Note: the PDK is modified. The flow below ran on IHP SG13G2 with a modified .lib file, in which the cells' delays, pin capacitances and power were randomly rescaled. The results are therefore not those of the original IHP SG13G2. The other PDK files (.lef, .gds, wire RC) are unchanged.

===== src/rtl/serial_paralelo_rx.sv =====
// Purpose : per-lane receive deserializer; hunts for COM alignment, then emits one aligned byte every 8 bits.
// Latency : byte whose last bit is sampled at edge E appears on data_out/valid_out/byte_strobe at E+1; active likewise at E+1 after the final COM.
// Backpressure: none; the serial stream is consumed every cycle and each byte is presented for a single strobe cycle.
//
// Ports:
//   clk_32f     in   bit clock, all logic on its rising edge
//   reset       in   asynchronous, active-high reset
//   data_in     in   serial bit, MSB of each byte first
//   data_out    out  [7:0] last aligned byte captured while ACTIVE
//   valid_out   out  1 when data_out is payload (neither COM nor IDL)
//   byte_strobe out  one-cycle pulse whenever data_out/valid_out update
//   active      out  lane aligned and delivering bytes

module serial_paralelo_rx #(
    parameter logic [7:0]  COM       = 8'hBC,
    parameter logic [7:0]  IDL       = 8'h7C,
    parameter int unsigned COM_COUNT = 4
) (
    input  logic       clk_32f,
    input  logic       reset,
    input  logic       data_in,
    output logic [7:0] data_out,
    output logic       valid_out,
    output logic       byte_strobe,
    output logic       active
);

    typedef enum logic [1:0] {
        SEARCH = 2'd0,
        LOCK   = 2'd1,
        ACTIVE = 2'd2
    } state_t;

    localparam logic [3:0] COM_TARGET = 4'(COM_COUNT);

    state_t     state;
    state_t     state_d;
    logic [7:0] sr;
    logic [2:0] bit_cnt;
    logic [2:0] bit_cnt_d;
    logic [3:0] com_cnt;
    logic [3:0] com_cnt_d;
    logic [3:0] com_cnt_inc;
    logic [7:0] data_out_d;
    logic       valid_out_d;
    logic       byte_strobe_d;
    logic       sr_is_com;
    logic       at_boundary;

    // Serial shift register: sr always holds the last 8 sampled bits,
    // newest bit in sr[0], so a full byte sent MSB first lands in order.
    always_ff @(posedge clk_32f or posedge reset) begin
        if (reset) begin
            sr <= 8'h00;
        end else begin
            sr <= {sr[6:0], data_in};
        end
    end

    assign sr_is_com   = (sr == COM);
    assign com_cnt_inc = com_cnt + 4'd1;

    // bit_cnt is cleared on the edge that accepts the first COM, one edge
    // after that COM completed in sr. It therefore reads 7 exactly when sr
    // holds a complete byte on the 8-bit grid anchored at that COM.
    assign at_boundary = (bit_cnt == 3'd7);

    always_comb begin
        state_d       = state;
        bit_cnt_d     = bit_cnt;
        com_cnt_d     = com_cnt;
        data_out_d    = data_out;
        valid_out_d   = valid_out;
        byte_strobe_d = 1'b0;

        case (state)
            SEARCH: begin
                // Bit-slip hunting: every offset is a candidate.
                bit_cnt_d = 3'd0;
                com_cnt_d = 4'd0;
                if (sr_is_com) begin
                    com_cnt_d = 4'd1;
                    state_d   = (COM_TARGET == 4'd1) ? ACTIVE : LOCK;
                end
            end

            LOCK: begin
                bit_cnt_d = bit_cnt + 3'd1;
                // Off-grid COM patterns are ignored while confirming alignment.
                if (at_boundary) begin
                    if (sr_is_com) begin
                        com_cnt_d = com_cnt_inc;
                        if (com_cnt_inc == COM_TARGET) begin
                            state_d = ACTIVE;
                        end
                    end else begin
                        // The failing byte is not re-examined as a fresh
                        // anchor; hunting restarts with the next window.
                        state_d   = SEARCH;
                        com_cnt_d = 4'd0;
                        bit_cnt_d = 3'd0;
                    end
                end
            end

            ACTIVE: begin
                // Sticky: only reset leaves ACTIVE.
                bit_cnt_d = bit_cnt + 3'd1;
                if (at_boundary) begin
                    data_out_d    = sr;
                    valid_out_d   = (sr != COM) && (sr != IDL);
                    byte_strobe_d = 1'b1;
                end
            end

            default: begin
                state_d   = SEARCH;
                bit_cnt_d = 3'd0;
                com_cnt_d = 4'd0;
            end
        endcase
    end

    always_ff @(posedge clk_32f or posedge reset) begin
        if (reset) begin
            state       <= SEARCH;
            bit_cnt     <= 3'd0;
            com_cnt     <= 4'd0;
            data_out    <= 8'h00;
            valid_out   <= 1'b0;
            byte_strobe <= 1'b0;
            active      <= 1'b0;
        end else begin
            state       <= state_d;
            bit_cnt     <= bit_cnt_d;
            com_cnt     <= com_cnt_d;
            data_out    <= data_out_d;
            valid_out   <= valid_out_d;
            byte_strobe <= byte_strobe_d;
            // Registered alongside the state so it rises on the same edge
            // that enters ACTIVE.
            active      <= (state_d == ACTIVE);
        end
    end

endmodule


===== config.mk =====
export PLATFORM = ihp-sg13g2
export DESIGN_NAME = serial_paralelo_rx
export DESIGN_NICKNAME = d
export VERILOG_FILES = /design/src/rtl/serial_paralelo_rx.sv
export SDC_FILE = /design/constraint.sdc
export NUM_CORES = 1
export LEC_CHECK = 0
export ABC_AREA = 0
export BUFFER_PORTS_ARGS = -buffer_cell sg13g2_buf_2
export CORE_AREA = 20 20 85 94
export DETAILED_ROUTE_END_ITERATION = 10
export DIE_AREA = 0 0 105 114
export LIB_FILES = /design/modified/sg13g2_stdcell_typ_1p20V_25C.lib
export PLACE_DENSITY = 0.77
export SLEW_MARGIN = 15
export SYNTH_ARGS = -nofsm -noshare
export SYNTH_HDL_FRONTEND = slang
export SYNTH_SLANG_ARGS = --single-unit

===== constraint.sdc =====
create_clock -name clk_32f -period 1.43 [get_ports clk_32f]
set_input_delay 0.2145 -clock clk_32f [delete_from_list [all_inputs] [get_ports clk_32f]]
set_output_delay 0.2145 -clock clk_32f [all_outputs]
set_load 0.02 [all_outputs]

===== ihp-sg13g2_excerpts/config.mk =====
# Excerpt of ihp-sg13g2/config.mk
# The design's config.mk overrides what is set with ?=.
export DONT_USE_CELLS += \
sg13g2_lgcp_1 \
sg13g2_sighold \
sg13g2_slgcp_1 \
sg13g2_dfrbp_2
export MIN_ROUTING_LAYER    ?= Metal2
export MAX_ROUTING_LAYER    ?= Metal5

===== ihp-sg13g2_excerpts/tech.lef =====
# Excerpt of ihp-sg13g2/lef/sg13g2_tech.lef
LAYER Metal2
  TYPE ROUTING ;
  DIRECTION VERTICAL ;
  PITCH 0.48 ;
  WIDTH 0.20 ;
END Metal2
LAYER Metal3
  TYPE ROUTING ;
  DIRECTION HORIZONTAL ;
  PITCH 0.42 ;
  WIDTH 0.20 ;
END Metal3
LAYER Metal4
  TYPE ROUTING ;
  DIRECTION VERTICAL ;
  PITCH 0.48 ;
  WIDTH 0.20 ;
END Metal4
LAYER Metal5
  TYPE ROUTING ;
  DIRECTION HORIZONTAL ;
  PITCH 0.42 ;
  WIDTH 0.20 ;
END Metal5
# Excerpt of ihp-sg13g2/lef/sg13g2_stdcell.lef
SITE CoreSite
  CLASS CORE ;
  SIZE 0.48 BY 3.78 ;
END CoreSite

===== ihp-sg13g2_excerpts/setRC.tcl =====
# Excerpt of ihp-sg13g2/setRC.tcl
# Resistance in kohm and capacitance in pF, per um of wire. Final timing uses extracted values instead.
set_layer_rc -layer Metal2 -resistance 2.53519E-03 -capacitance 1.69121E-04
set_layer_rc -layer Metal3 -resistance 1.54329E-03 -capacitance 1.82832E-04
set_layer_rc -layer Metal4 -resistance 6.31424E-04 -capacitance 1.66454E-04
set_layer_rc -layer Metal5 -resistance 6.84051E-04 -capacitance 8.57431E-05
set_wire_rc -signal -resistance 2.07259E-03 -capacitance 1.73072E-04
set_wire_rc -clock -resistance 2.48603E-03 -capacitance 1.44812E-04

===== ihp-sg13g2_excerpts/modified/cells.lib =====
/* modified .lib (not the original values) */
/* Excerpt of the modified library that the flow read. Cells: for some kinds of gate, the type with
   the most total area after synthesis (run 1). It also covers part of the worst setup path after
   synthesis (run 1). Delay tables are given for some arcs of that path, cut to the rows and columns
   near its slews and loads. The other tables are samples, cut to their first index points.
   Everything else is left out. */
/* /design/modified/sg13g2_stdcell_typ_1p20V_25C.lib (modified) */
library (sg13g2_stdcell_typ_1p20V_25C) {
  delay_model : table_lookup;
  capacitive_load_unit (1,pf);
  leakage_power_unit : "1pW";
  time_unit : "1ns";
  voltage_unit : "1V";
  nom_voltage : 1.2;
  power_lut_template (POWER_7x7ds1) {
    variable_1 : input_transition_time;
    variable_2 : total_output_net_capacitance;
  }
  lu_table_template (TIMING_DELAY_7x7ds1) {
    variable_1 : input_net_transition;
    variable_2 : total_output_net_capacitance;
  }
  power_lut_template (passive_POWER_7x1ds1) {
    variable_1 : input_transition_time;
  }
  cell (sg13g2_a21oi_1) {
    area : 9.072;
    cell_leakage_power : 60.6728;
    pin (Y) {
      direction : "output";
      function : "!((A1*A2)+B1)";
      max_capacitance : 0.3;
      timing () {
        related_pin : "A1";
        timing_sense : negative_unate;
        timing_type : combinational;
        cell_rise (TIMING_DELAY_7x7ds1) {
          index_1 ("0.0186, 0.0966");
          index_2 ("0.001, 0.0234");
          values ( \
            "0.0333062, 0.126879", \
            "0.0515799, 0.149925" \
          );
        }
      }
      internal_power () {
        related_pin : "B1";
        rise_power (POWER_7x7ds1) {
          index_1 ("0.0186, 0.0966, 0.174");
          index_2 ("0.001, 0.0234");
          values ( \
            "0.00169768, 0.0020364", \
            "0.00165268, 0.00184801", \
            "0.00176926, 0.00179006" \
          );
        }
      }
    }
    pin (A1) {
      direction : "input";
      capacitance : 0.00331531;
      rise_capacitance : 0.00328451;
      fall_capacitance : 0.00334611;
    }
    pin (A2) {
      direction : "input";
      capacitance : 0.00335444;
      rise_capacitance : 0.0034054;
      fall_capacitance : 0.00330348;
    }
    pin (B1) {
      direction : "input";
      capacitance : 0.00316612;
      rise_capacitance : 0.00324368;
      fall_capacitance : 0.00308857;
    }
  }
  cell (sg13g2_and2_1) {
    area : 9.072;
    cell_leakage_power : 115.592;
    pin (X) {
      direction : "output";
      function : "(A*B)";
      max_capacitance : 0.3;
      timing () {
        related_pin : "A";
        timing_sense : positive_unate;
        timing_type : combinational;
        cell_rise (TIMING_DELAY_7x7ds1) {
          index_1 ("0.0186, 0.0966");
          index_2 ("0.001, 0.0234, 0.039");
          values ( \
            "0.0623196, 0.126977, 0.168058", \
            "0.092578, 0.15815, 0.19916" \
          );
        }
      }
    }
    pin (A) {
      direction : "input";
      capacitance : 0.00241543;
      rise_capacitance : 0.00241715;
      fall_capacitance : 0.0024137;
    }
    pin (B) {
      direction : "input";
      capacitance : 0.00240931;
      rise_capacitance : 0.00246002;
      fall_capacitance : 0.0023586;
    }
  }
  cell (sg13g2_buf_2) {
    area : 9.072;
    cell_leakage_power : 132.528;
    pin (X) {
      direction : "output";
      function : "A";
      max_capacitance : 0.6;
      timing () {
        related_pin : "A";
        timing_sense : positive_unate;
        timing_type : combinational;
        cell_rise (TIMING_DELAY_7x7ds1) {
          index_1 ("0.0186, 0.0966");
          index_2 ("0.001, 0.0468");
          values ( \
            "0.0527042, 0.11863", \
            "0.0878979, 0.15484" \
          );
        }
      }
    }
    pin (A) {
      direction : "input";
      capacitance : 0.00309073;
      rise_capacitance : 0.00314234;
      fall_capacitance : 0.00303911;
    }
  }
  cell (sg13g2_dfrbpq_1) {
    area : 48.9888;
    cell_leakage_power : 265.468;
    pin (Q) {
      direction : "output";
      function : "IQ";
      max_capacitance : 0.3;
      timing () {
        related_pin : "CLK";
        timing_sense : non_unate;
        timing_type : rising_edge;
        cell_fall (TIMING_DELAY_7x7ds1) {
          index_1 ("0.0186, 0.0966, 0.174");
          index_2 ("0.001, 0.0234, 0.039");
          values ( \
            "0.143485, 0.19448, 0.22667", \
            "0.178461, 0.229573, 0.261891", \
            "0.201975, 0.25306, 0.285342" \
          );
        }
      }
    }
    pin (CLK) {
      direction : "input";
      capacitance : 0.00268659;
      rise_capacitance : 0.00288027;
      fall_capacitance : 0.00246063;
      internal_power () {
        rise_power (passive_POWER_7x1ds1) {
          index_1 ("0.0186, 0.0966");
          values ( \
            "0.00806416, 0.00778216" \
          );
        }
      }
    }
    pin (D) {
      direction : "input";
      capacitance : 0.00137703;
      rise_capacitance : 0.00136724;
      fall_capacitance : 0.00138683;
    }
    pin (RESET_B) {
      direction : "input";
      capacitance : 0.00493406;
      rise_capacitance : 0.00494369;
      fall_capacitance : 0.00492603;
    }
    ff (IQ,IQN) {
      clear : "RESET_B'";
      clocked_on : "CLK";
      next_state : "D";
    }
  }
  cell (sg13g2_inv_1) {
    area : 5.4432;
    cell_leakage_power : 41.5821;
    pin (Y) {
      direction : "output";
      function : "!(A)";
      max_capacitance : 0.3;
      timing () {
        related_pin : "A";
        timing_sense : negative_unate;
        timing_type : combinational;
        cell_rise (TIMING_DELAY_7x7ds1) {
          index_1 ("0.0186, 0.0966");
          index_2 ("0.001, 0.0234");
          values ( \
            "0.0236494, 0.0976314", \
            "0.0458084, 0.146486" \
          );
        }
      }
    }
    pin (A) {
      direction : "input";
      capacitance : 0.00338359;
      rise_capacitance : 0.00344466;
      fall_capacitance : 0.00332254;
    }
  }
  cell (sg13g2_mux2_1) {
    area : 18.144;
    cell_leakage_power : 192.144;
    pin (X) {
      direction : "output";
      function : "(!S*A0)+(S*A1)";
      max_capacitance : 0.3;
      timing () {
        related_pin : "A0";
        timing_sense : positive_unate;
        timing_type : combinational;
        cell_rise (TIMING_DELAY_7x7ds1) {
          index_1 ("0.0186, 0.0966");
          index_2 ("0.001, 0.0234");
          values ( \
            "0.0660981, 0.125182", \
            "0.0958103, 0.155173" \
          );
        }
      }
      internal_power () {
        related_pin : "S";
        rise_power (POWER_7x7ds1) {
          index_1 ("0.0186, 0.0966, 0.174");
          index_2 ("0.001, 0.0234, 0.039");
          values ( \
            "0.00644451, 0.00671473, 0.00673426", \
            "0.00637966, 0.00663618, 0.00667764", \
            "0.0063575, 0.00656376, 0.00660749" \
          );
        }
      }
    }
    pin (A0) {
      direction : "input";
      capacitance : 0.00269713;
      rise_capacitance : 0.00273832;
      fall_capacitance : 0.00265594;
    }
    pin (A1) {
      direction : "input";
      capacitance : 0.00279807;
      rise_capacitance : 0.00283909;
      fall_capacitance : 0.00275705;
    }
    pin (S) {
      direction : "input";
      capacitance : 0.0048988;
      rise_capacitance : 0.00494369;
      fall_capacitance : 0.00485391;
    }
  }
  cell (sg13g2_nand2_1) {
    area : 7.2576;
    cell_leakage_power : 42.2477;
    pin (Y) {
      direction : "output";
      function : "!(A*B)";
      max_capacitance : 0.3;
      timing () {
        related_pin : "B";
        timing_sense : negative_unate;
        timing_type : combinational;
        cell_rise (TIMING_DELAY_7x7ds1) {
          index_1 ("0.0186, 0.0966");
          index_2 ("0.001, 0.0234");
          values ( \
            "0.0283326, 0.0965536", \
            "0.0558932, 0.142816" \
          );
        }
      }
    }
    pin (A) {
      direction : "input";
      capacitance : 0.00395372;
      rise_capacitance : 0.00401087;
      fall_capacitance : 0.00389658;
    }
    pin (B) {
      direction : "input";
      capacitance : 0.00408002;
      rise_capacitance : 0.00424156;
      fall_capacitance : 0.00391847;
    }
  }
  cell (sg13g2_nand3_1) {
    area : 9.072;
    pin (Y) {
      direction : "output";
      function : "!(A*B*C)";
      max_capacitance : 0.3;
      timing () {
        related_pin : "B";
        timing_sense : negative_unate;
        timing_type : combinational;
        cell_fall (TIMING_DELAY_7x7ds1) {
          index_1 ("0.0186, 0.0966, 0.174");
          index_2 ("0.001, 0.0234");
          values ( \
            "0.0570468, 0.201848", \
            "0.084852, 0.23868", \
            "0.103187, 0.272434" \
          );
        }
      }
    }
    pin (A) {
      direction : "input";
      capacitance : 0.00394528;
      rise_capacitance : 0.00399456;
      fall_capacitance : 0.00389601;
    }
    pin (B) {
      direction : "input";
      capacitance : 0.004123;
      rise_capacitance : 0.00426743;
      fall_capacitance : 0.00397858;
    }
    pin (C) {
      direction : "input";
      capacitance : 0.00408146;
      rise_capacitance : 0.00424734;
      fall_capacitance : 0.00391558;
    }
  }
  cell (sg13g2_nor2b_2) {
    area : 12.7008;
    pin (Y) {
      direction : "output";
      function : "!(A+!B_N)";
      max_capacitance : 0.6;
      timing () {
        related_pin : "B_N";
        timing_sense : positive_unate;
        timing_type : combinational;
        cell_rise (TIMING_DELAY_7x7ds1) {
          index_1 ("0.0966, 0.174, 0.3294, 0.6408");
          index_2 ("0.001, 0.0468, 0.078");
          values ( \
            "0.146896, 0.31768, 0.431185", \
            "0.178706, 0.350489, 0.46395", \
            "0.225409, 0.399207, 0.512715", \
            "0.290031, 0.4695, 0.58303" \
          );
        }
      }
    }
    pin (A) {
      direction : "input";
      capacitance : 0.0051612;
      rise_capacitance : 0.00530346;
      fall_capacitance : 0.00501895;
    }
    pin (B_N) {
      direction : "input";
      capacitance : 0.00243923;
      rise_capacitance : 0.00247977;
      fall_capacitance : 0.00239869;
    }
  }
  cell (sg13g2_nor3_1) {
    area : 9.072;
    cell_leakage_power : 69.4114;
    pin (Y) {
      direction : "output";
      function : "!(A+B+C)";
      max_capacitance : 0.3;
    }
    pin (A) {
      direction : "input";
      capacitance : 0.00273999;
      rise_capacitance : 0.00270282;
      fall_capacitance : 0.00277716;
    }
    pin (B) {
      direction : "input";
      capacitance : 0.00275026;
      rise_capacitance : 0.00274151;
      fall_capacitance : 0.00275901;
    }
    pin (C) {
      direction : "input";
      capacitance : 0.00263787;
      rise_capacitance : 0.00270832;
      fall_capacitance : 0.00256742;
    }
  }
  cell (sg13g2_o21ai_1) {
    area : 9.072;
    cell_leakage_power : 89.9144;
    pin (Y) {
      direction : "output";
      function : "!((A1+A2)*B1)";
      max_capacitance : 0.3;
      timing () {
        related_pin : "A1";
        timing_sense : negative_unate;
        timing_type : combinational;
        cell_rise (TIMING_DELAY_7x7ds1) {
          index_1 ("0.0186, 0.0966");
          index_2 ("0.001, 0.0234");
          values ( \
            "0.0561469, 0.187847", \
            "0.0800926, 0.215067" \
          );
        }
      }
    }
    pin (A1) {
      direction : "input";
      capacitance : 0.00337155;
      rise_capacitance : 0.00346418;
      fall_capacitance : 0.00327892;
    }
    pin (A2) {
      direction : "input";
      capacitance : 0.0033406;
      rise_capacitance : 0.00352754;
      fall_capacitance : 0.00315366;
    }
    pin (B1) {
      direction : "input";
      capacitance : 0.00320963;
      rise_capacitance : 0.00329962;
      fall_capacitance : 0.00311964;
    }
  }
  cell (sg13g2_or2_1) {
    area : 9.072;
    cell_leakage_power : 73.5328;
    pin (X) {
      direction : "output";
      function : "(A+B)";
      max_capacitance : 0.3;
      timing () {
        related_pin : "A";
        timing_sense : positive_unate;
        timing_type : combinational;
        cell_rise (TIMING_DELAY_7x7ds1) {
          index_1 ("0.0186, 0.0966, 0.174");
          index_2 ("0.001, 0.0234");
          values ( \
            "0.0428387, 0.0929792", \
            "0.0710831, 0.121621", \
            "0.0892977, 0.140497" \
          );
        }
      }
    }
    pin (A) {
      direction : "input";
      capacitance : 0.00293781;
      rise_capacitance : 0.00292657;
      fall_capacitance : 0.00294905;
    }
    pin (B) {
      direction : "input";
      capacitance : 0.00273357;
      rise_capacitance : 0.00279526;
      fall_capacitance : 0.00267187;
    }
  }
  cell (sg13g2_xor2_1) {
    area : 14.5152;
    cell_leakage_power : 107.194;
    pin (X) {
      direction : "output";
      function : "(A^B)";
      max_capacitance : 0.3;
      timing () {
        related_pin : "A";
        timing_sense : non_unate;
        timing_type : combinational;
        cell_rise (TIMING_DELAY_7x7ds1) {
          index_1 ("0.0186, 0.0966, 0.174");
          index_2 ("0.001, 0.0234, 0.039");
          values ( \
            "0.0581389, 0.18876, 0.278223", \
            "0.0864662, 0.221529, 0.311283", \
            "0.103801, 0.249114, 0.339619" \
          );
        }
      }
    }
    pin (A) {
      direction : "input";
      capacitance : 0.00637725;
      rise_capacitance : 0.00645315;
      fall_capacitance : 0.00630134;
    }
    pin (B) {
      direction : "input";
      capacitance : 0.00570053;
      rise_capacitance : 0.00579061;
      fall_capacitance : 0.00561044;
    }
  }
}

# results with the modified .lib
* Word level (Yosys, flattened, before mapping)
Index checks and enable logic that the tools add are counted.
** Cells by class
- Eq/ne operators :: 9
- Reductions and logical operators :: 4
- Add/subtract/negate cells :: 2
- Bitwise operators :: 1
- Muxes and demuxes :: 14
** Operator list (count)
- $pmux W4 S3 :: 1
- $eq A8 B8 Y1 const B :: 1
- $mux W2 :: 4
- $mux W4 :: 2
- $ne A8 B7 Y1 const B :: 1
- $ne A8 B8 Y1 const B :: 1
- $mux W3 :: 2
- $pmux W2 S3 :: 1
- $pmux W3 S2 :: 1
- $add A4 B1 Y4 const B :: 1
- $eq A2 B2 Y1 const B :: 2
- $eq A4 B3 Y1 const B :: 1
- $reduce_and A2 Y1 :: 2
- $add A3 B1 Y3 const B :: 1
- $eq A3 B3 Y1 const B :: 1
- $mux W1 :: 3
- $eq A2 B1 Y1 const B :: 1
- $logic_not A2 Y1 :: 1
- $ne A2 B2 Y1 const B :: 1
- $logic_and A1 B1 Y1 :: 1
- $not A1 Y1 :: 1
** Storage, ports and cells
- Logic and storage cells :: 38
- Input port bits :: 3
- Bits in registers :: 28

* Depth between registers and ports, before layout
Gate-level depths: netlist (run 1).
- Depth after elaboration :: 7
- Depth in mapped cells :: 5
- Gate-level depth less buffers :: 5

* Least setup slack after synthesis (run 1)
Ideal clock, no wire load.
- Path type :: register to register
- Start :: register sr[6]
- End :: register active
- Path buffers :: 0
- Arrival time :: 0.950 ns
- Slack :: 0.366 ns
- Data required time :: 1.316 ns
- Cell stages (with the launch flop) :: 6
- Cell sequence :: dfrbpq_1 nand2b_1 nor4_2 nor2b_2 nand3_1 nand2_1
** Between the ends
- Longest elaborated chain between the ends :: 5
- Elaborated cells between the ends (all ways) :: 6
** Ends and longest elaborated chain
- start, declared :: line 38 : logic [7:0] sr;
- start signal, assigned :: line 56 : sr <= {sr[6:0], data_in};
- $eq A8 B8 Y1 (*) :: line 60 : assign sr_is_com = (sr == COM);
- $mux W2 :: line 91 : if (sr_is_com) begin
- $mux W2 :: line 90 : if (at_boundary) begin
- $pmux W2 S3 (*) :: line 76 : case (state)
- via state_d[1] :: line 37 : state_t state_d;
- $eq A2 B2 Y1 (*) :: line 142 : active <= (state_d == ACTIVE);
- end signal, assigned :: line 142
- end, declared :: line 25 : output logic active
Mark *: on every way through the listed nets, which the timed path passes. The rest lies on a longest branch.
A chain may end at the register's enable or synchronous reset.

* Cells and area after synthesis (run 1), for the excerpt's cell types
** Cells by type
- dfrbpq_1 :: count 27, area of all instances 1322.7 µm²
- mux2_1 :: count 7, area of all instances 127.0 µm²
- a21oi_1 :: count 7, area of all instances 63.5 µm²
- nand2_1 :: count 8, area of all instances 58.1 µm²
- o21ai_1 :: count 5, area of all instances 45.4 µm²
- nand3_1 :: count 4, area of all instances 36.3 µm²
- nor3_1 :: count 4, area of all instances 36.3 µm²
- xor2_1 :: count 2, area of all instances 29.0 µm²
- nor2b_2 :: count 2, area of all instances 25.4 µm²
- inv_1 :: count 4, area of all instances 21.8 µm²
- and2_1 :: count 1, area of all instances 9.1 µm²
- buf_2 :: count 1, area of all instances 9.1 µm²
- or2_1 :: count 1, area of all instances 9.1 µm²
- types not in the excerpt (9) :: count 18, area of all instances 197.6 µm²
- all cells :: count 91, area of all instances 1990.2 µm²

* Slew, load and delay along the worst setup path after synthesis (run 1)
Ideal clock, no wire load.
** Start of the path
- Path type :: register to register
- Launch clock arrival :: 0.0000 ns
** Arcs
- dfrbpq_1 :: timing arc CLK to Q, edges rise to fall, input slew 0.0000 ns, load 0.0128 pF, arc delay 0.1620 ns
- nand2b_1 :: timing arc A_N to Y, edges fall to fall, input slew 0.0449 ns, load 0.0051 pF, arc delay 0.0977 ns
- nor4_2 :: timing arc C to Y, edges fall to rise, input slew 0.0516 ns, load 0.0202 pF, arc delay 0.2733 ns
- nor2b_2 :: timing arc B_N to Y, edges rise to rise, input slew 0.2889 ns, load 0.0112 pF, arc delay 0.2516 ns
- nand3_1 :: timing arc B to Y, edges rise to fall, input slew 0.1279 ns, load 0.0039 pF, arc delay 0.1131 ns
- nand2_1 :: timing arc B to Y, edges fall to rise, input slew 0.0822 ns, load 0.0014 pF, arc delay 0.0522 ns
** At the end point
- Arrival time :: 0.9499 ns
- Data required time :: 1.3162 ns
- Slack :: 0.3664 ns

# results with the modified .lib
==> summary.md, run 1 <==
| Metric | Value |
|---|---|
| RSZ-0062 raised after global routing | `no` |
| Via count | `717` |
| Buf/Inv on CP | `1` |
| Die H | `114 um` |
| Slowest Stage Delay on Critical Path | `280 ps` |
| Most frequent cells in the layout | `dfrbpq_1 (27), buf_2 (18), buf_1 (9)` |
| Total wire length | `2920 um` |
| CTS sink cnt | `27` |
| DRT antenna net count | `0` |
| Crit path capture type | `flip-flop` |
| Site Rows | `18` |
| HPWL Detailed | `2230 um` |
| H-Tree Depth | `2` |
| Top_reg_cell synth | `dfrbpq_1` |
| Routed WL per cell | `24.9 um` |
| Outcome | `complete, no violations` |
| Maximum vdd drop | `2930 uV` |
| Worst setup margin | `258 ps` |
| Clock slew at reported path FFs | `60 ps` |
| Final slew viol count | `0` |
| Slowest CP cell | `nor2_1` |
| Final min period | `1170 ps` |
| Final Cycle Share | `0.819` |
| PD cells | `443 mW/mm2` |
| Gr usage total | `0.0389` |
| Clock Skews | `3.27 ps` |
| Starting Density | `0.451` |
| Number of buffers created by CTS | `5` |
| Die area | `0.0120 mm2` |
| Fin Setup TNS | `0 ps` |
| Initial antenna violation count | `0` |
| Longest Clk Path Bufs | `2` |
| Die width | `105 um` |
| Ports | `14` |
| Final setup viols | `0` |
| Simple-gate share of the synthesized area | `0.141` |
| Vias per cell | `6.13` |
| Gr ovfl total | `0` |
| Post-synthesis xor/xnor area fraction | `0.0219` |
| Synth cell types | `22` |
| Mapped Cells | `91` |
| Post-CTS setup buffers | `0` |
| Place WS | `273 ps` |
| Post-route insts no fill | `117` |
| Cells along the critical path | `nand2b_1 > nor2_1 > buf_1 > mux2_1` |
| PnR Total Power | `0.980 mW` |
| Number of fill cells | `252` |
| Max-fanout violation count | `0` |
| Final RePlAce weighted congestion | `0.477` |
| Worst skew pair latency | `190 ps` |
| Vias in the first global route | `743` |
| Leakage | `80.6 nW` |
| Mapped Nets | `94` |
| Worst path required time | `1520 ps` |
| Area grow syn2layout | `11.0%` |
| Max Freq | `0.853 GHz` |
| Commonest non-fill, non-tap cell in the layout | `dfrbpq_1` |
| Post-Place Cells | `111` |
| Post-synthesis compound-gate area fraction | `0.0829` |
| Buffers on Ports | `13` |
| Register area share after synthesis | `0.665` |
| Delay-heaviest family, CP | `simple AND/OR/NAND/NOR gates` |
| Slew margin rel. | `0.893` |
| Core region area | `0.00441 mm2` |
| CTS tree | `built` |
| First-pass detailed-route iteration total | `4` |
| Post-Synthesis Cell Area | `0.00199 mm2` |
| Flops & latches, synth | `27` |
| Nets | `121` |
| Yosys warning total | `1` |
| 1st-iter DRT viols | `41` |
| Remaining DRCs | `0` |
| Post-CTS Resized | `0` |
| Worst Path Max Fanout | `7` |
| Avg Cell Area, Syn | `21.9 um2` |
| Slew @ Worst Pin | `269 ps` |
| First-pass GRT wire length | `4780 um` |
| Worst Hold Class | `primary input to flip-flop` |
| Crit path kind | `flip-flop to flip-flop` |
| Post-synthesis mux area share | `0.0738` |
| CP Launch Type | `flip-flop` |
| Hold buffer count at CTS | `0` |
| Final hold vios | `0` |
| Largest family of logic cells by synthesized area | `simple AND/OR/NAND/NOR gates` |
| Antenna Cells | `0` |
| Clock Root Buffer | `buf_2` |
| TAP cells | `0` |
| Crit path DAT | `1260 ps` |
| Pin count of the biggest net entering global routing | `9` |
| Fraction of layout cells with a size suffix above 1 | `0.197` |
| Max_cap viols | `0` |
## worst register-to-register path, stage by stage (launching register included)
cell      delay [ps]
dfrbpq_1         240
nand2b_1         180
nor2_1           280
buf_1            210
mux2_1           170
## worst paths after layout
| check | start | cells after the start | slack, ps | to |
|---|---|---|---|---|
| worst max-delay path | active | 4 | 260 | data_out[3] |
| worst min-delay path | data_in | 1 | 100 | sr[0] |
| worst max register to register | active | 4 | 260 | data_out[3] |
| worst min register to register | sr[0] | 0 | 220 | sr[1] |
| max in group asynchronous | reset | 3 | 880 | com_cnt[1] |
| min in group asynchronous | reset | 2 | 280 | bit_cnt[2] |
## per-layer routing
layer   wire length (um)  part of all wire  track usage  vias to the layer above
Metal1                 -                 -            -                      388
Metal4                44             0.015            0                        0
Metal3              1140              0.39       0.0520                       16
Metal5                 0                 0            0                        -
Metal2              1730              0.59        0.112                      313
## synthesized netlist by cell type, types with 2 or more instances
master    number  area [um2]
nor2b_2        2        25.4
mux2_1         7         127
o21ai_1        5        45.4
nor3_1         4        36.3
nand3_1        4        36.3
a21oi_1        7        63.5
xor2_1         2        29.0
nor2_1         4        29.0
a22oi_1        4        43.4
inv_1          4        21.8
nor2b_1        2        18.1
dfrbpq_1      27        1320
nand2_1        8        58.1
nand2b_1       3        27.2
## logic make-up (layout without fill, tap and decap cells)
group | after synthesis | after routing
simple gates | 31 | 31
flops | 27 | 27
compound gates | 17 | 17
mux | 8 | 8
buf+inv | 5 | 31
xor+xnor | 3 | 3
## report_power, final
| group | internal, mW | switching (mW) | total (mW) |
|---|---|---|---|
| registers | 0.749 | 0.0128 | 0.762 |
| clock network | 0.0498 | 0.136 | 0.186 |
| logic | 0.0110 | 0.0212 | 0.0322 |
## state kept, by name, summed over array words and instances, names as in the netlist
signal       cells
data_out         8
sr               8
com_cnt          4
bit_cnt          3
active           1
byte_strobe      1
state            1
valid_out        1
## stage by stage
step	utilization	hold WS, ps	area [um2]
floorplan	-	187	1990
global placement	0.489	196	2160
detailed placement	0.489	195	2160
CTS	0.501	91.5	2210
global route	0.501	68.8	2210
finish	0.501	98.7	2210
## final cells by class
type	instances	area [um2]	share of cell area
inverter	4	21.8	0.00985
clock buffer	6	52.6	0.0238
timing repair buffer	21	176	0.0796
sequential	27	1320	0.599
multi-input combinational	59	637	0.288
Power figures use the tool's default switching activity.
==> run 2, diff against run 1 <==
--- a/config.mk
+++ b/config.mk
@@ -5,7 +5,7 @@
 export SDC_FILE = /design/constraint.sdc
 export NUM_CORES = 1
 export LEC_CHECK = 0
-export ABC_AREA = 0
+export ABC_AREA = 1
 export BUFFER_PORTS_ARGS = -buffer_cell sg13g2_buf_2
 export CORE_AREA = 20 20 85 94
 export DETAILED_ROUTE_END_ITERATION = 10
==> constraint.sdc (replaced) <==
create_clock -name clk_32f -period 1.2 [get_ports clk_32f]
set_input_delay 0.18 -clock clk_32f [delete_from_list [all_inputs] [get_ports clk_32f]]
set_output_delay 0.18 -clock clk_32f [all_outputs]
set_load 0.02 [all_outputs]
# results with the modified .lib
==> run 2 against run 1 <==
Net effect:
- cell count decreased by 2.6%
- core utilization decreased by 1.1 points
- register-to-register slack got worse by 97 ps
- clock skew increased by 5.0 ps
- sequential cell count unchanged
- area after synthesis decreased by 0.27%
- worst setup slack got worse by 97 ps
- clock-buffer cell count unchanged
- non-clock buffer count decreased by 4
- routed wire length decreased by 7.9%
==> summary.md, run 2 <==
| Metric | Value |
|---|---|
| Mapped Cells | `92 (+1.1%)` |
| Area after DPL | `0.00211 mm2 (-2.2%)` |
| Slowest CP cell | `dfrbpq_1` |
| Comb power frac | `0.033 (about the same)` |
| Total wire length | `2690 um (-7.9%)` |
| Clock Power Share | `0.193 (+0.004)` |
| Max Freq | `0.963 GHz (+13%)` |
| Longest Clk Path Bufs | `2 (unchanged)` |
| Vias per cell | `6.12 (about the same)` |
| Final setup viols | `0 (unchanged)` |
| First-pass GRT wire length | `4440 um (-7.2%)` |
| Sw Ratio | `0.180 (+0.00641)` |
| Slowest Stage Delay on Critical Path | `240 ps (-40 ps)` |
| Leakage | `82.2 nW (+2.0%)` |
| Crit path capture type | `flip-flop` |
| Final Cycle Share | `0.865 (+0.0459)` |
| Buffers on Ports | `13 (unchanged)` |
| Number of fill cells | `261 (+3.6%)` |
| HPWL Detailed | `2050 um (-7.9%)` |
| Buf/Inv on CP | `2 (+1)` |
| Gr usage total | `0.0352 (-0.00374)` |
| Clock Root Buffer | `buf_2` |
| Most frequent cells in the layout | `dfrbpq_1 (27), buf_2 (19), nor2_1 (8), nand2_1 (8)` |
| Max_cap viols | `0 (unchanged)` |
| Gr ovfl total | `0 (unchanged)` |
| Fin util | `0.491 (-0.0107)` |
| Clock Skews | `8.24 ps (+4.97 ps)` |
| Routed WL per cell | `23.6 um (-5.5%)` |
| Final hold vios | `0 (unchanged)` |
| NetSw | `0.211 mW (+24%)` |
| Post-route insts no fill | `114 (-2.6%)` |
| Slew margin rel. | `0.916 (+0.0234)` |
| Post-Synthesis Cell Area | `0.00198 mm2 (-0.27%)` |
| Worst Hold Class | `primary input to flip-flop` |
| Top flop regs | `data_out: 8 flops, sr: 8 flops, com_cnt: 4 flops` |
| Mapped Nets | `95 (+1.1%)` |
| Top post-synthesis cells by area | `dfrbpq_1 (67%), mux2_2 (7.0%), a21oi_1 (3.2%), nand2_1 (2.9%), nor2_1 (2.9%)` |
| Remaining DRCs | `0 (unchanged)` |
| Die area | `0.0120 mm2 (unchanged)` |
| Pin count of the biggest net entering global routing | `9 (unchanged)` |
| Avg Cell Area, Syn | `21.6 um2 (-1.4%)` |
| DRT antenna net count | `0 (unchanged)` |
| Cells along the critical path | `inv_4 > nor2_2 > nor2b_2 > buf_2 > mux2_2` |
| Vias in the first global route | `706 (-5.0%)` |
| Final min period | `1040 ps (-133 ps)` |
| CP Launch Type | `flip-flop` |
| Number of buffers created by CTS | `5 (unchanged)` |
| PnR Total Power | `1.17 mW (+20%)` |
| Crit path DAT | `1120 ps (-140 ps)` |
| Fraction of layout cells with a size suffix above 1 | `0.307 (+0.110)` |
| Register area share after synthesis | `0.666 (+0.00178)` |
| Crit path kind | `flip-flop to flip-flop` |
| Starting Density | `0.450 (-0.00123)` |
| Yosys warning total | `1 (unchanged)` |
| Initial antenna violation count | `0 (unchanged)` |
| CTS sink cnt | `27 (unchanged)` |
| Hold buffer count at CTS | `0 (unchanged)` |
| Final instance area | `0.00216 mm2 (-2.1%)` |
| Worst setup margin | `162 ps (-96.6 ps)` |
| Post-CTS Resized | `0 (unchanged)` |
| Top_reg_cell synth | `dfrbpq_1` |
| Flops & latches, synth | `27 (unchanged)` |
| Nets | `118 (-2.5%)` |
| Antenna Cells | `0 (unchanged)` |
| H-Tree Depth | `2 (unchanged)` |
| P_int | `0.961 mW (+19%)` |
| CTS tree | `built` |
| TAP cells | `0 (unchanged)` |
| Ports | `14 (unchanged)` |
| Area grow syn2layout | `8.96%` |
| 1st-iter DRT viols | `41 (unchanged)` |
| Worst Path Max Fanout | `8 (+1)` |
| Maximum vdd drop | `3550 uV (+21%)` |
| Die width | `105 um (unchanged)` |
| Post-Place Cells | `108 (-2.7%)` |
| Hold WS | `63.9 ps (-34.8 ps)` |
| Clock slew at reported path FFs | `70 ps (about the same)` |
| PD cells | `542 mW/mm2 (+22%)` |
| Site Rows | `18 (unchanged)` |
| RSZ-0062 raised after global routing | `no` |
| Final RePlAce weighted congestion | `0.481 (+0.82%)` |
| Final slew viol count | `0 (unchanged)` |
| Core region area | `0.00441 mm2 (unchanged)` |
| Commonest non-fill, non-tap cell in the layout | `dfrbpq_1` |
| Max-fanout violation count | `0 (unchanged)` |
| Delay-heaviest family, CP | `simple AND/OR/NAND/NOR gates` |
| Synth top area share | `0.666 (+0.00178)` |
| Outcome | `complete, no violations` |
| Fin Setup TNS | `0 ps (unchanged)` |
| Via count | `698 (-2.6%)` |
| Worst skew pair latency | `190 ps (about the same)` |
| Count leader, synth | `dfrbpq_1` |
| Seq pwr share | `0.774 (-0.004)` |
| Top cells by count, synth | `dfrbpq_1 (27), nand2_1 (8), nor2_1 (8)` |
| Worst path required time | `1290 ps (-230 ps)` |
| Die H | `114 um (unchanged)` |
| Slew @ Worst Pin | `210 ps (-58.6 ps)` |
| Area leader, netlist | `dfrbpq_1` |
| Place WS | `187 ps (-85.9 ps)` |
| First-pass detailed-route iteration total | `4 (unchanged)` |
| Post-CTS setup buffers | `0 (unchanged)` |
| Synth cell types | `21 (-4.5%)` |
## run 2: changes by cell type after synthesis, sizes merged, moves of 2 or more
| cell | previous run | this run |
|---|---|---|
| a22oi | 4 | 1 |
| inv | 4 | 10 |
| xor2 | 2 | 0 |
| nand2b | 3 | 0 |
| nor2 | 4 | 9 |
## run 2: final timing paths
kind | startpoint | endpoint | slack (ps) | cells after the start
worst max-delay path | active | data_out[4] | 160 | 5
worst min-delay path | data_in | sr[0] | 60 | 1
worst max register to register | active | data_out[4] | 160 | 5
worst min register to register | sr[0] | sr[1] | 210 | 0
max in group asynchronous | reset | data_out[5] | 620 | 3
min in group asynchronous | reset | active | 300 | 2
## run 2: metal layers
metal,GRT usage,up-vias,routed length [um]
Metal2,0.0964,322,1520
Metal1,-,366,-
Metal4,0,0,35
Metal3,0.0508,10,1130
Metal5,0,-,0
## run 2: power by group through the flow
stage,sequential (mW),combinational [mW],clock [mW]
final,0.906,0.0387,0.227
after global routing,0.906,0.0454,0.267
after CTS,0.905,0.0394,0.237
after detailed placement,0.922,0.0390,0
after global placement,0.921,0.0371,0
after floorplan,0.918,0.0284,0
## run 2: final cells by class
class	instances	area, um2	share of cell area
Clock buffer	6	52.6	0.0243
Multi-Input combinational cell	54	570	0.263
Sequential cell	27	1320	0.612
Inverter	10	68.9	0.0319
Timing Repair Buffer	17	149	0.0688
## run 2: cell families after synthesis
kind of cell	Yosys count	share of synthesized area
AOI/OAI and AO/OA	14	0.0667
xor gates and xnor gates	2	0.0146
DFF	27	0.666
buffers and inverters	11	0.0466
muxes	7	0.0704
and+or+nand+nor	31	0.135
## run 2: worst register-to-register path, stage by stage, from the launching register on
cell and delay (ps):
dfrbpq_1 240, inv_4 50, nor2_2 80, nor2b_2 220, buf_2 170, mux2_2 170
